[src/rtl/cla_pipe.sv]
// cla_pipe: pipelined carry-lookahead adder/subtractor.
// The operands are split into GROUP-bit lookahead groups and each group gets its own
// register stage. The carry ripples one group per stage, so a result leaves every clock
// at any width. Operand slices that have not been used yet travel down the pipe beside
// the finished sum bits, so all WIDTH sum bits come out together.
module cla_pipe #(
  parameter int WIDTH = 8,
  parameter int GROUP = 4
) (
  input  logic             clk,
  input  logic             rst,
  input  logic [WIDTH-1:0] a,
  input  logic [WIDTH-1:0] b,
  input  logic             cin,
  input  logic             sub,
  input  logic             in_valid,
  output logic             in_ready,
  output logic [WIDTH-1:0] s,
  output logic             cout,
  output logic             ovf,
  output logic             out_valid,
  input  logic             out_ready
);

  localparam int STAGES = WIDTH / GROUP;

  // The whole pipe moves together; it freezes only while a result waits at the output.
  logic w_adv;

  // Full lookahead across one group: each carry is a flat sum of products from the
  // group carry-in, with no ripple between bits. Returns {carry_out, sum}.
  function automatic logic [GROUP:0] claGroup(input logic [GROUP-1:0] x,
                                               input logic [GROUP-1:0] y,
                                               input logic             c0);
    logic [GROUP-1:0] p;
    logic [GROUP-1:0] g;
    logic [GROUP:0]   c;
    logic             t;
    p    = x ^ y;
    g    = x & y;
    c    = '0;
    c[0] = c0;
    for (int i = 0; i < GROUP; i++) begin
      t = c0;
      for (int j = 0; j <= i; j++) t = t & p[j];
      c[i+1] = t;
      for (int j = 0; j <= i; j++) begin
        t = g[j];
        for (int m = j + 1; m <= i; m++) t = t & p[m];
        c[i+1] = c[i+1] | t;
      end
    end
    return {c[GROUP], p ^ c[GROUP-1:0]};
  endfunction

  for (genvar k = 0; k < STAGES; k++) begin : g_stage
    localparam int LO = k * GROUP;
    localparam int HI = LO + GROUP;

    logic [WIDTH-LO-1:0] w_aIn;
    logic [WIDTH-LO-1:0] w_bIn;
    logic                w_sub;
    logic                w_c0;
    logic                w_vin;
    logic [GROUP-1:0]    w_bx;
    logic [GROUP:0]      w_res;
    logic [HI-1:0]       w_sumNext;

    logic [HI-1:0]       r_sum;
    logic                r_carry;
    logic                r_valid;

    if (k == 0) begin : g_first
      assign w_aIn     = a;
      assign w_bIn     = b;
      assign w_sub     = sub;
      assign w_c0      = sub ? 1'b1 : cin;
      assign w_vin     = in_valid;
      assign w_sumNext = w_res[GROUP-1:0];
    end else begin : g_next
      assign w_aIn     = g_stage[k-1].g_ops.r_a;
      assign w_bIn     = g_stage[k-1].g_ops.r_b;
      assign w_sub     = g_stage[k-1].g_ops.r_sub;
      assign w_c0      = g_stage[k-1].r_carry;
      assign w_vin     = g_stage[k-1].r_valid;
      assign w_sumNext = {w_res[GROUP-1:0], g_stage[k-1].r_sum};
    end

    assign w_bx  = w_bIn[GROUP-1:0] ^ {GROUP{w_sub}};
    assign w_res = claGroup(w_aIn[GROUP-1:0], w_bx, w_c0);

    // Stage register: sum bits resolved so far, this group's carry-out, and valid.
    always_ff @(posedge clk) begin
      if (rst) begin
        r_sum   <= '0;
        r_carry <= 1'b0;
        r_valid <= 1'b0;
      end else if (w_adv) begin
        r_sum   <= w_sumNext;
        r_carry <= w_res[GROUP];
        r_valid <= w_vin;
      end
    end

    if (k < STAGES - 1) begin : g_ops
      logic [WIDTH-HI-1:0] r_a;
      logic [WIDTH-HI-1:0] r_b;
      logic                r_sub;

      // Carry the still-unused upper operand slices and the op select to the next stage.
      always_ff @(posedge clk) begin
        if (rst) begin
          r_a   <= '0;
          r_b   <= '0;
          r_sub <= 1'b0;
        end else if (w_adv) begin
          r_a   <= w_aIn[WIDTH-LO-1:GROUP];
          r_b   <= w_bIn[WIDTH-LO-1:GROUP];
          r_sub <= w_sub;
        end
      end
    end

    if (k == STAGES - 1) begin : g_last
      logic r_ovf;

      // Signed overflow: carry into the MSB (sum ^ a ^ b at that bit) differs from carry out.
      always_ff @(posedge clk) begin
        if (rst) begin
          r_ovf <= 1'b0;
        end else if (w_adv) begin
          r_ovf <= w_res[GROUP-1] ^ w_aIn[GROUP-1] ^ w_bx[GROUP-1] ^ w_res[GROUP];
        end
      end
    end
  end

  assign out_valid = g_stage[STAGES-1].r_valid;
  assign s         = g_stage[STAGES-1].r_sum;
  assign cout      = g_stage[STAGES-1].r_carry;
  assign ovf       = g_stage[STAGES-1].g_last.r_ovf;
  assign w_adv     = !(out_valid && !out_ready);
  assign in_ready  = w_adv;

endmodule

[config.mk]
export PLATFORM = ihp-sg13g2
export DESIGN_NAME = cla_pipe
export DESIGN_NICKNAME = d
export VERILOG_FILES = /design/src/rtl/cla_pipe.sv
export SDC_FILE = /design/constraint.sdc
export NUM_CORES = 1
export LEC_CHECK = 0
export ABC_AREA = 1
export ABC_CLOCK_PERIOD_IN_PS = 1700
export BUFFER_PORTS_ARGS = -buffer_cell sg13g2_buf_4
export CORE_UTILIZATION = 30
export DETAILED_ROUTE_END_ITERATION = 10
export HOLD_SLACK_MARGIN = 0.15
export MAX_ROUTING_LAYER = Metal4
export PLACE_DENSITY_LB_ADDON = 0.08
export SLEW_MARGIN = 20
export SYNTH_ARGS = -nofsm -noshare
export SYNTH_HDL_FRONTEND = slang
export SYNTH_SLANG_ARGS = --single-unit
[constraint.sdc]
create_clock -name clk -period 1.7 [get_ports clk]
set_input_delay 0 -clock clk [delete_from_list [all_inputs] [get_ports clk]]
set_output_delay 0 -clock clk [all_outputs]
set_load 0.1 [all_outputs]
==> results.py, run 1 <==
metrics = {
    "yosys": {
        "ys_top_cells_by_area": "dfrbpq_1 50%, o21ai_1 9.6%, a21oi_1 8.9%",
        "syn_area_sq_um": 2540,
        "synth_cell_types": 16,
        "avgSynthCellArea_sq_um": 15.5,
        "yosysMostFrequentCell": "o21ai_1",
        "yosysTopAreaCell": "dfrbpq_1",
        "ys_warn_count": 1,
        "synth_cells": 164,
        "dominantRegCellSynth": "dfrbpq_1",
        "yosys.area.top_type_share": 0.501,
        "synth_commonest_cells": "27 x o21ai_1, 26 x dfrbpq_1, 25 x a21oi_1, 24 x inv_1, 15 x xnor2_1",
        "synth-seq-cells": 26,
        "synth_seq_area_share": 0.501,
    },
    "global_route": {
        "grt_usage": 0.0566,
        "gr-total-overflow": 0,
        "antenna_found_initial": 0,
        "grt_pass1_wl_mm": 7.34,
        "grt_pass1_vias": 1353,
        "grt_max_degree": 9,
    },
    "floorplanning": {
        "dieArea_sq_um": 16200,
        "tap_cells": 0,
        "initial_core_util": 0.319,
        "coreArea_sq_um": 7970,
        "dieWidth_um": 127,
        "core.rowCount": 23,
        "boundaryPins": 34,
        "die_h_um": 127,
    },
    "layout": {
        "fill_cells": 498,
        "multi_input_area_sq_um": 1060,
        "layout.cells.non_filler": 247,
        "area_growth_pct": 39.1,
        "antennaDiodeCount": 0,
        "drive_gt1_frac": 0.198,
        "seqCellArea_sq_um": 1270,
        "fin_nets": 269,
        "utilization": 0.444,
    },
    "drt": {
        "wl_metal4_um": 13,
        "post_drt_wl_per_cell_um": 18.1,
        "top_layer": "Metal4",
        "drt-initial-drc-count": 33,
        "drt-metal2-wl_mm": 2.29,
        "ant_nets": 0,
        "metal3WireLength_mm": 2.17,
        "dr.pass1.iters": 4,
        "num_vias": 1191,
        "wirelength_mm": 4.48,
        "drc_errors": 0,
        "route.detailed.vias_per_inst": 4.82,
    },
    "timing": {
        "maxSlewViolCount": 0,
        "tightest_slew_ps": 169,
        "fmax_mhz": 683,
        "finalCritPeriodShare": 0.861,
        "grt_setup_unrepaired": "no",
        "fin_setup_tns_ps": 0,
        "setup_viol": 0,
        "slew-limit-headroom": 0.933,
        "fin_worst_skew_ps": 3.30,
        "hold_violations": 0,
        "min_period_ps": 1460,
        "fanout_violations": 0,
    },
    "placement": {
        "gp_congestion": 0.607,
        "dpl.hpwl_mm": 3.73,
        "port_buffers": 33,
        "placed_cells": 225,
    },
    "critical_path": {
        "crit_buf_inv": 4,
        "path_max_fanout": 8,
        "crit_type": "reg2reg",
        "path_common_cell": "buf_1",
        "cp_top_family": "buffers and inverters",
        "slowest_delay_ps": 370,
        "slowest_stage": "dlygate4sd3_1",
        "endpoint_kind": "flip-flop",
        "cp.arrival_ps": 1540,
        "startpoint_type": "flip-flop",
        "r2r_setup_slack_ps": 240,
        "cp_cell_sequence": "nor2b_1, buf_1, buf_1, buf_1, nor2_1, a21oi_1, dlygate4sd3_1",
        "crit_required_ps": 1780,
    },
    "clock_network": {
        "clock_latency_ps": 190,
        "clk_pin_slew_ps": 50,
        "numCtsBuffers": 5,
        "cts_setup_buffers": 0,
        "clockBufferDepth": 2,
        "root_buffer": "buf_4",
        "cts_sinks": 26,
        "ctsHtreeMaxLevel": 2,
        "cts_tree": "built",
    },
    "outcome": {
        "status": "complete, no violations",
    },
    "power_and_ir_drop": {
        "p_per_area_nw_per_um2": 436,
        "peakVddDrop_uv": 3430,
        "p_leak_uw": 0.297,
    },
    "min_path": {
        "holdCritPathClass": "in2reg",
    },
    "job": {
        "cap_violations": 0,
    },
}
[stage by stage]
step	hold slack, ps	cell area [sq um]	setup slack (ps)	power [uW]
6_report	148	3540	237	1540
5_1_grt	176	3540	113	1610
4_1_cts	156	3540	250	1560
3_5_place_dp	146	3210	557	1290
3_3_place_gp	141	3210	556	1280
2_1_floorplan	52.7	2730	342	1190
[state kept, by name, summed over array words and instances (netlist names)]
signal               flops
s                        8
g_stage.g_ops.r_a        4
g_stage.g_ops.r_b        4
g_stage.r_sum            4
cout                     1
g_stage.g_ops.r_sub      1
g_stage.r_carry          1
g_stage.r_valid          1
out_valid                1
ovf                      1
[layout by cell type, fill, tap and decap left out, drive strengths merged]
cell,n
a21oi,28
buf,49
dfrbpq,26
dlygate4sd3,15
inv,26
nand2,15
nand3,3
nor2,8
nor2b,4
o21ai,27
or2,1
tiehi,26
xnor2,15
xor2,4
[worst min-delay path, cell delays in order]
cell	delay (ps)
buf_4	60
nor2b_1	40
inv_1	120
a21oi_1	90
[area by class of cell]
| class | count | area share |
|---|---|---|
| flip-flops and latches | 26 | 0.360 |
| multi-input cells | 105 | 0.299 |
| repair buffers | 59 | 0.227 |
| tie cells | 26 | 0.0533 |
| inverters | 24 | 0.0369 |
| clock buffers | 5 | 0.0205 |
| clock inverters | 2 | 0.00308 |
[layer usage]
metal | track usage | vias to the layer above
Metal5 | - | -
Metal4 | 0 | 0
Metal3 | 0.0736 | 4
Metal2 | 0.0907 | 502
Metal1 | - | 685
[final timing paths]
path | start | endpoint | cells past startpoint
min | out_ready | s[7] | 4
max reg2reg | out_valid | g_stage[0].r_carry | 7
max | out_valid | g_stage[0].r_carry | 7
min reg2reg | s[0] | s[0] | 2
[kinds of logic (layout without fill, tap and decap cells)]
family          Yosys count  count (layout)  synth area share
simple gates             31              31             0.105
other cells               1              26           0.00285
flops                    26              26             0.501
buf+inv                  32              90            0.0806
xor+xnor                 19              19             0.108
compound gates           55              55             0.203
[power by group]
group | switching [uW] | internal [uW] | total (uW)
combinational | 225 | 141 | 366
clock | 134 | 112 | 247
sequential | 25.0 | 904 | 929
[timing repair]
item,CTS,global route
endpoints found under the hold margin,17,0
hold buffers,15,0
gates resized for setup,0,0
Power figures use the tool's default switching activity.
==> run 2, diff against run 1 <==
--- a/config.mk
+++ b/config.mk
@@ -11,8 +11,6 @@
 export CORE_UTILIZATION = 30
 export DETAILED_ROUTE_END_ITERATION = 10
 export HOLD_SLACK_MARGIN = 0.15
-export MAX_ROUTING_LAYER = Metal4
-export PLACE_DENSITY_LB_ADDON = 0.08
 export SLEW_MARGIN = 20
 export SYNTH_ARGS = -nofsm -noshare
 export SYNTH_HDL_FRONTEND = slang
==> run 2 against run 1 <==
Effect of this change:
- final area rose by 2.6%
- non-clock buffer count rose by 5
- sequential cell count did not move
- fmax fell by 1.2%
- largest cell class unchanged
- core utilization rose by 1.1 points
- critical path type unchanged
- worst setup slack got worse by 17 ps
- die area did not move
- critical endpoint is now g_stage[0].g_ops.r_a[3]
- largest power group unchanged
==> results.py, run 2 (synthesis gave the netlist of run 1 again) <==
metrics = {
    "layout": {
        "layout.cells.non_filler": 252,
        "largest_reg_flops": 8,
        "utilization": 0.455,
        "final_cell_mix": "38 x buf_4, 27 x o21ai_1, 26 x inv_1, 26 x dfrbpq_1, 26 x tiehi",
        "antennaDiodeCount": 0,
        "seqCellArea_sq_um": 1270,
        "drive_gt1_frac": 0.194,
        "multi_input_area_sq_um": 1060,
        "fin_nets": 274,
        "fill_cells": 487,
        "area_growth_pct": 42.7,
        "final_common_cell": "buf_4",
    },
    "placement": {
        "port_buffers": 33,
        "dpl.hpwl_mm": 3.50,
        "pre_cts_ws_ps": 530,
        "placed_cells": 224,
        "gp_congestion": 0.484,
    },
    "floorplanning": {
        "die_h_um": 127,
        "tap_cells": 0,
        "coreArea_sq_um": 7970,
        "initial_core_util": 0.319,
        "dieArea_sq_um": 16200,
        "core.rowCount": 23,
        "dieWidth_um": 127,
        "boundaryPins": 34,
    },
    "critical_path": {
        "r2r-end": "g_stage[0].g_ops.r_a[3]",
        "crit_type": "reg2reg",
        "startpoint_type": "flip-flop",
        "slowest_delay_ps": 400,
        "crit_required_ps": 1780,
        "cp_top_family": "buffers and inverters",
        "crit_buf_inv": 2,
        "cp_cell_sequence": "nor2b_1, o21ai_1, dlygate4sd3_1, a21oi_1, dlygate4sd3_1",
        "r2r_setup_slack_ps": 220,
        "slowest_stage": "dlygate4sd3_1",
        "endpoint_kind": "flip-flop",
        "reg2regPathDepth": 5,
        "cp.arrival_ps": 1560,
        "path_max_fanout": 7,
        "r2r_start": "out_valid",
        "path_common_cell": "dlygate4sd3_1",
    },
    "timing": {
        "slew-limit-headroom": 0.911,
        "finalCritPeriodShare": 0.871,
        "fin_worst_skew_ps": 2.65,
        "hold_violations": 0,
        "finalWorstSetupSlack_ps": 220,
        "setup_viol": 0,
        "tightest_slew_ps": 222,
        "fanout_violations": 0,
        "fmax_mhz": 676,
        "min_period_ps": 1480,
        "maxSlewViolCount": 0,
        "fin_setup_tns_ps": 0,
        "grt_setup_unrepaired": "no",
    },
    "job": {
        "cap_violations": 0,
    },
    "min_path": {
        "holdCritPathClass": "in2reg",
        "hold_path_end": "g_stage[0].r_sum[1]",
        "min_from": "a[1]",
        "whs_path_depth": 5,
    },
    "global_route": {
        "grt_max_degree": 9,
        "gr-total-overflow": 0,
        "grt_pass1_wl_mm": 7.46,
        "grt_pass1_vias": 1288,
        "grt_usage": 0.0420,
        "antenna_found_initial": 0,
    },
    "drt": {
        "drt-initial-drc-count": 37,
        "drc_errors": 0,
        "wirelength_mm": 4.49,
        "dr.pass1.iters": 4,
        "num_vias": 1200,
        "post_drt_wl_per_cell_um": 17.8,
        "route.detailed.vias_per_inst": 4.76,
        "ant_nets": 0,
    },
    "power_and_ir_drop": {
        "seq_power_share": 0.600,
        "peakVddDrop_uv": 3870,
        "combPwrFrac": 0.242,
        "p_int_uw": 1170,
        "p_per_area_nw_per_um2": 427,
        "switching_share": 0.246,
        "p_sw_uw": 382,
        "clkPwrFrac": 0.158,
        "p_leak_uw": 0.295,
    },
    "clock_network": {
        "numCtsBuffers": 5,
        "ctsHtreeMaxLevel": 2,
        "cts_tree": "built",
        "clk_pin_slew_ps": 50,
        "cts_hold_buf": 21,
        "cts.repair.resized": 0,
        "cts_setup_buffers": 0,
        "cts_sinks": 26,
        "root_buffer": "buf_4",
        "clockBufferDepth": 2,
        "clock_latency_ps": 190,
    },
    "outcome": {
        "status": "complete, no violations",
    },
}
-- run 2: cell count changes in the layout (fill, tap and decap cells not counted), sizes merged --
cell,delta
buf,-1
dlygate4sd3,+6
-- run 2: metal layers --
layer   wire [um]  vias up  GRT usage
Metal1          -      699          -
Metal2       2590      495      0.107
Metal3       1900        6     0.0655
Metal4          9        0          0
Metal5          0        -          0
-- run 2: layout make-up --
cell class,instances,area share
sequential,26,0.351
tie,26,0.0520
multi-input combinational,105,0.291
clock buffer,5,0.0200
timing repair buffer,64,0.246
clock inverter,2,0.00300
inverter,24,0.0360
-- run 2: how the worst max path moves through the flow --
| stage | startpoint | end | slack, ps | depth (start not counted) |
|---|---|---|---|---|
| final | out_valid | g_stage[0].g_ops.r_a[3] | 220 | 5 |
| after global routing | out_valid | g_stage[0].r_carry | 100 | 6 |
| after CTS | out_valid | g_stage[0].r_carry | 230 | 6 |
| after detailed placement | out_valid | g_stage[0].r_sum[0] | 530 | 6 |
| after global placement | out_valid | g_stage[0].r_sum[0] | 600 | 6 |
| after floorplan | out_valid | g_stage[0].r_sum[0] | 340 | 4 |
-- run 2: worst register-to-register path: cells and delay by family (launching register included) --
kind | cells | stage delay [ps]
buffers and inverters | 2 | 770
and+or+nand+nor | 1 | 230
DFF | 1 | 190
AOI/OAI and AO/OA | 2 | 170
-- run 2: through the flow --
stage          total power, uW  instance area [sq um]  hold WS, ps
2_1_floorplan             1190                   2730         52.7
3_3_place_gp              1280                   3200          147
3_5_place_dp              1280                   3200          145
4_1_cts                   1560                   3630          161
5_1_grt                   1620                   3630          190
6_report                  1550                   3630          172
-- run 2: power groups by stage --
| stage | Combinational [uW] | Sequential [uW] | Clock [uW] |
|---|---|---|---|
| finish | 376 | 929 | 244 |
| global route | 405 | 935 | 277 |
| CTS | 378 | 930 | 255 |
| detailed placement | 343 | 941 | 0 |
| global placement | 340 | 941 | 0 |
| floorplan | 142 | 1040 | 0 |
==> run 3, diff against run 2 <==
--- a/config.mk
+++ b/config.mk
@@ -8,6 +8,7 @@
 export ABC_AREA = 1
 export ABC_CLOCK_PERIOD_IN_PS = 1700
 export BUFFER_PORTS_ARGS = -buffer_cell sg13g2_buf_4
+export CORE_MARGIN = 24
 export CORE_UTILIZATION = 30
 export DETAILED_ROUTE_END_ITERATION = 10
 export HOLD_SLACK_MARGIN = 0.15
==> run 3 against run 2 <==
Effect of this change:
- sequential power about the same
- critical path depth up 4
- clock skew barely moved
==> results.py, run 3 (synthesis gave the netlist of run 1 again) <==
metrics = {
    "outcome": {
        "status": "complete, no violations",
    },
    "layout": {
        "final_cell_mix": "38 x buf_4, 27 x o21ai_1, 26 x inv_1, 26 x dfrbpq_1, 26 x tiehi",
        "antennaDiodeCount": 0,
        "final_common_cell": "buf_4",
        "area_growth_pct": 40.4,
        "drive_gt1_frac": 0.197,
        "fin_nets": 271,
        "largest_reg_flops": 8,
    },
    "timing": {
        "maxSlewViolCount": 0,
        "fmax_mhz": 695,
        "finalCritPeriodShare": 0.846,
        "setup_viol": 0,
        "fin_setup_tns_ps": 0,
        "finalWorstSetupSlack_ps": 261,
        "grt_setup_unrepaired": "no",
        "slew-limit-headroom": 0.930,
        "fin_worst_skew_ps": 3.14,
        "tightest_slew_ps": 176,
        "hold_violations": 0,
        "min_period_ps": 1440,
        "fanout_violations": 0,
        "whs_ps": 168,
    },
    "critical_path": {
        "cp_cell_sequence": "dlygate4sd3_1, buf_4, nor2b_1, buf_1, buf_1, buf_1, nor2_1, a21oi_1, dlygate4sd3_1",
        "path_max_fanout": 7,
        "crit_required_ps": 1780,
        "cp_top_family": "buffers and inverters",
        "path_depth": 9,
        "crit_type": "in2reg",
        "cp.arrival_ps": 1520,
        "slowest_stage": "dlygate4sd3_1",
        "endpoint_kind": "flip-flop",
        "reg2regPathDepth": 7,
        "crit_buf_inv": 6,
        "path_common_cell": "buf_1",
        "slowest_delay_ps": 370,
        "r2r_setup_slack_ps": 270,
        "startpoint_type": "input port",
    },
    "job": {
        "cap_violations": 0,
    },
    "clock_network": {
        "cts_sinks": 26,
        "clk_pin_slew_ps": 50,
        "root_buffer": "buf_4",
        "cts_setup_buffers": 0,
        "clock_latency_ps": 190,
        "clockBufferDepth": 2,
        "cts_tree": "built",
        "cts.repair.resized": 0,
        "ctsHtreeMaxLevel": 2,
        "cts_hold_buf": 17,
        "numCtsBuffers": 5,
    },
    "global_route": {
        "grt_pass1_wl_mm": 7.73,
        "grt_pass1_vias": 1314,
        "grt_max_degree": 9,
        "grt_usage": 0.0355,
        "gr-total-overflow": 0,
        "antenna_found_initial": 0,
    },
    "drt": {
        "drt-initial-drc-count": 56,
        "ant_nets": 0,
        "dr.pass1.iters": 4,
        "post_drt_wl_per_cell_um": 18.8,
        "route.detailed.vias_per_inst": 4.61,
        "wirelength_mm": 4.69,
        "num_vias": 1147,
        "drc_errors": 0,
    },
    "placement": {
        "gp_congestion": 0.484,
        "port_buffers": 33,
        "pre_cts_ws_ps": 583,
        "dpl.hpwl_mm": 3.87,
    },
    "floorplanning": {
        "boundaryPins": 34,
        "dieWidth_um": 140,
        "core.rowCount": 23,
        "tap_cells": 0,
        "dieArea_sq_um": 19600,
        "initial_core_util": 0.319,
        "die_h_um": 140,
        "coreArea_sq_um": 7970,
    },
    "min_path": {
        "holdCritPathClass": "in2reg",
        "whs_path_depth": 6,
    },
    "power_and_ir_drop": {
        "p_per_area_nw_per_um2": 432,
        "p_total_uw": 1540,
        "p_leak_uw": 0.298,
        "peakVddDrop_uv": 4930,
    },
}
run 3: cell count changes in the layout (fill, tap and decap cells not counted), sizes merged:
cell | previous run | this run
dlygate4sd3 | 21 | 17
buf | 48 | 49
run 3: layout make-up:
| class | count | area, sq um |
|---|---|---|
| Tie cell | 26 | 189 |
| Fill cell | 490 | 4400 |
| Inverter | 24 | 131 |
| Sequential cell | 26 | 1270 |
| Clock buffer | 5 | 72.6 |
| Clock inverter | 2 | 10.9 |
| Multi-Input combinational cell | 105 | 1060 |
| Timing Repair Buffer | 61 | 836 |
run 3: path summary, 6_finish.rpt:
kind,end,start
worst max-delay path,g_stage[0].r_carry,out_ready
worst min-delay path,g_stage[0].r_sum[1],a[0]
worst max register to register,g_stage[0].r_carry,out_valid
worst min register to register,s[0],s[0]
run 3: tightest hold or removal path, delay by kind of cell:
kind                   cells  cell delay, ps
AO/OA/AOI/OAI              2             100
AND/OR/NAND/NOR            1              50
buffers and inverters      2             100
XOR/XNOR                   1              80
run 3: metal layers:
metal   part of all wire  track usage  wire length (um)  up-vias
Metal1                 -            -                 -      689
Metal2              0.55       0.0896              2600      454
Metal3              0.44       0.0562              2070        4
Metal4            0.0051            0                24        0
Metal5                 0            0                 0        -
run 3: through the flow:
| step | cell area [sq um] | utilization | cells |
|---|---|---|---|
| after floorplan | 2730 | - | 189 |
| after global placement | 3210 | 0.403 | 225 |
| after detailed placement | 3210 | 0.403 | 225 |
| after CTS | 3570 | 0.448 | 249 |
| after global routing | 3570 | 0.448 | 249 |
| final | 3570 | 0.448 | 249 |
run 3: power by group:
part	internal, uW	switching (uW)
Sequential	905	25.8
Clock	112	130
Combinational	144	225
Total	1160	381
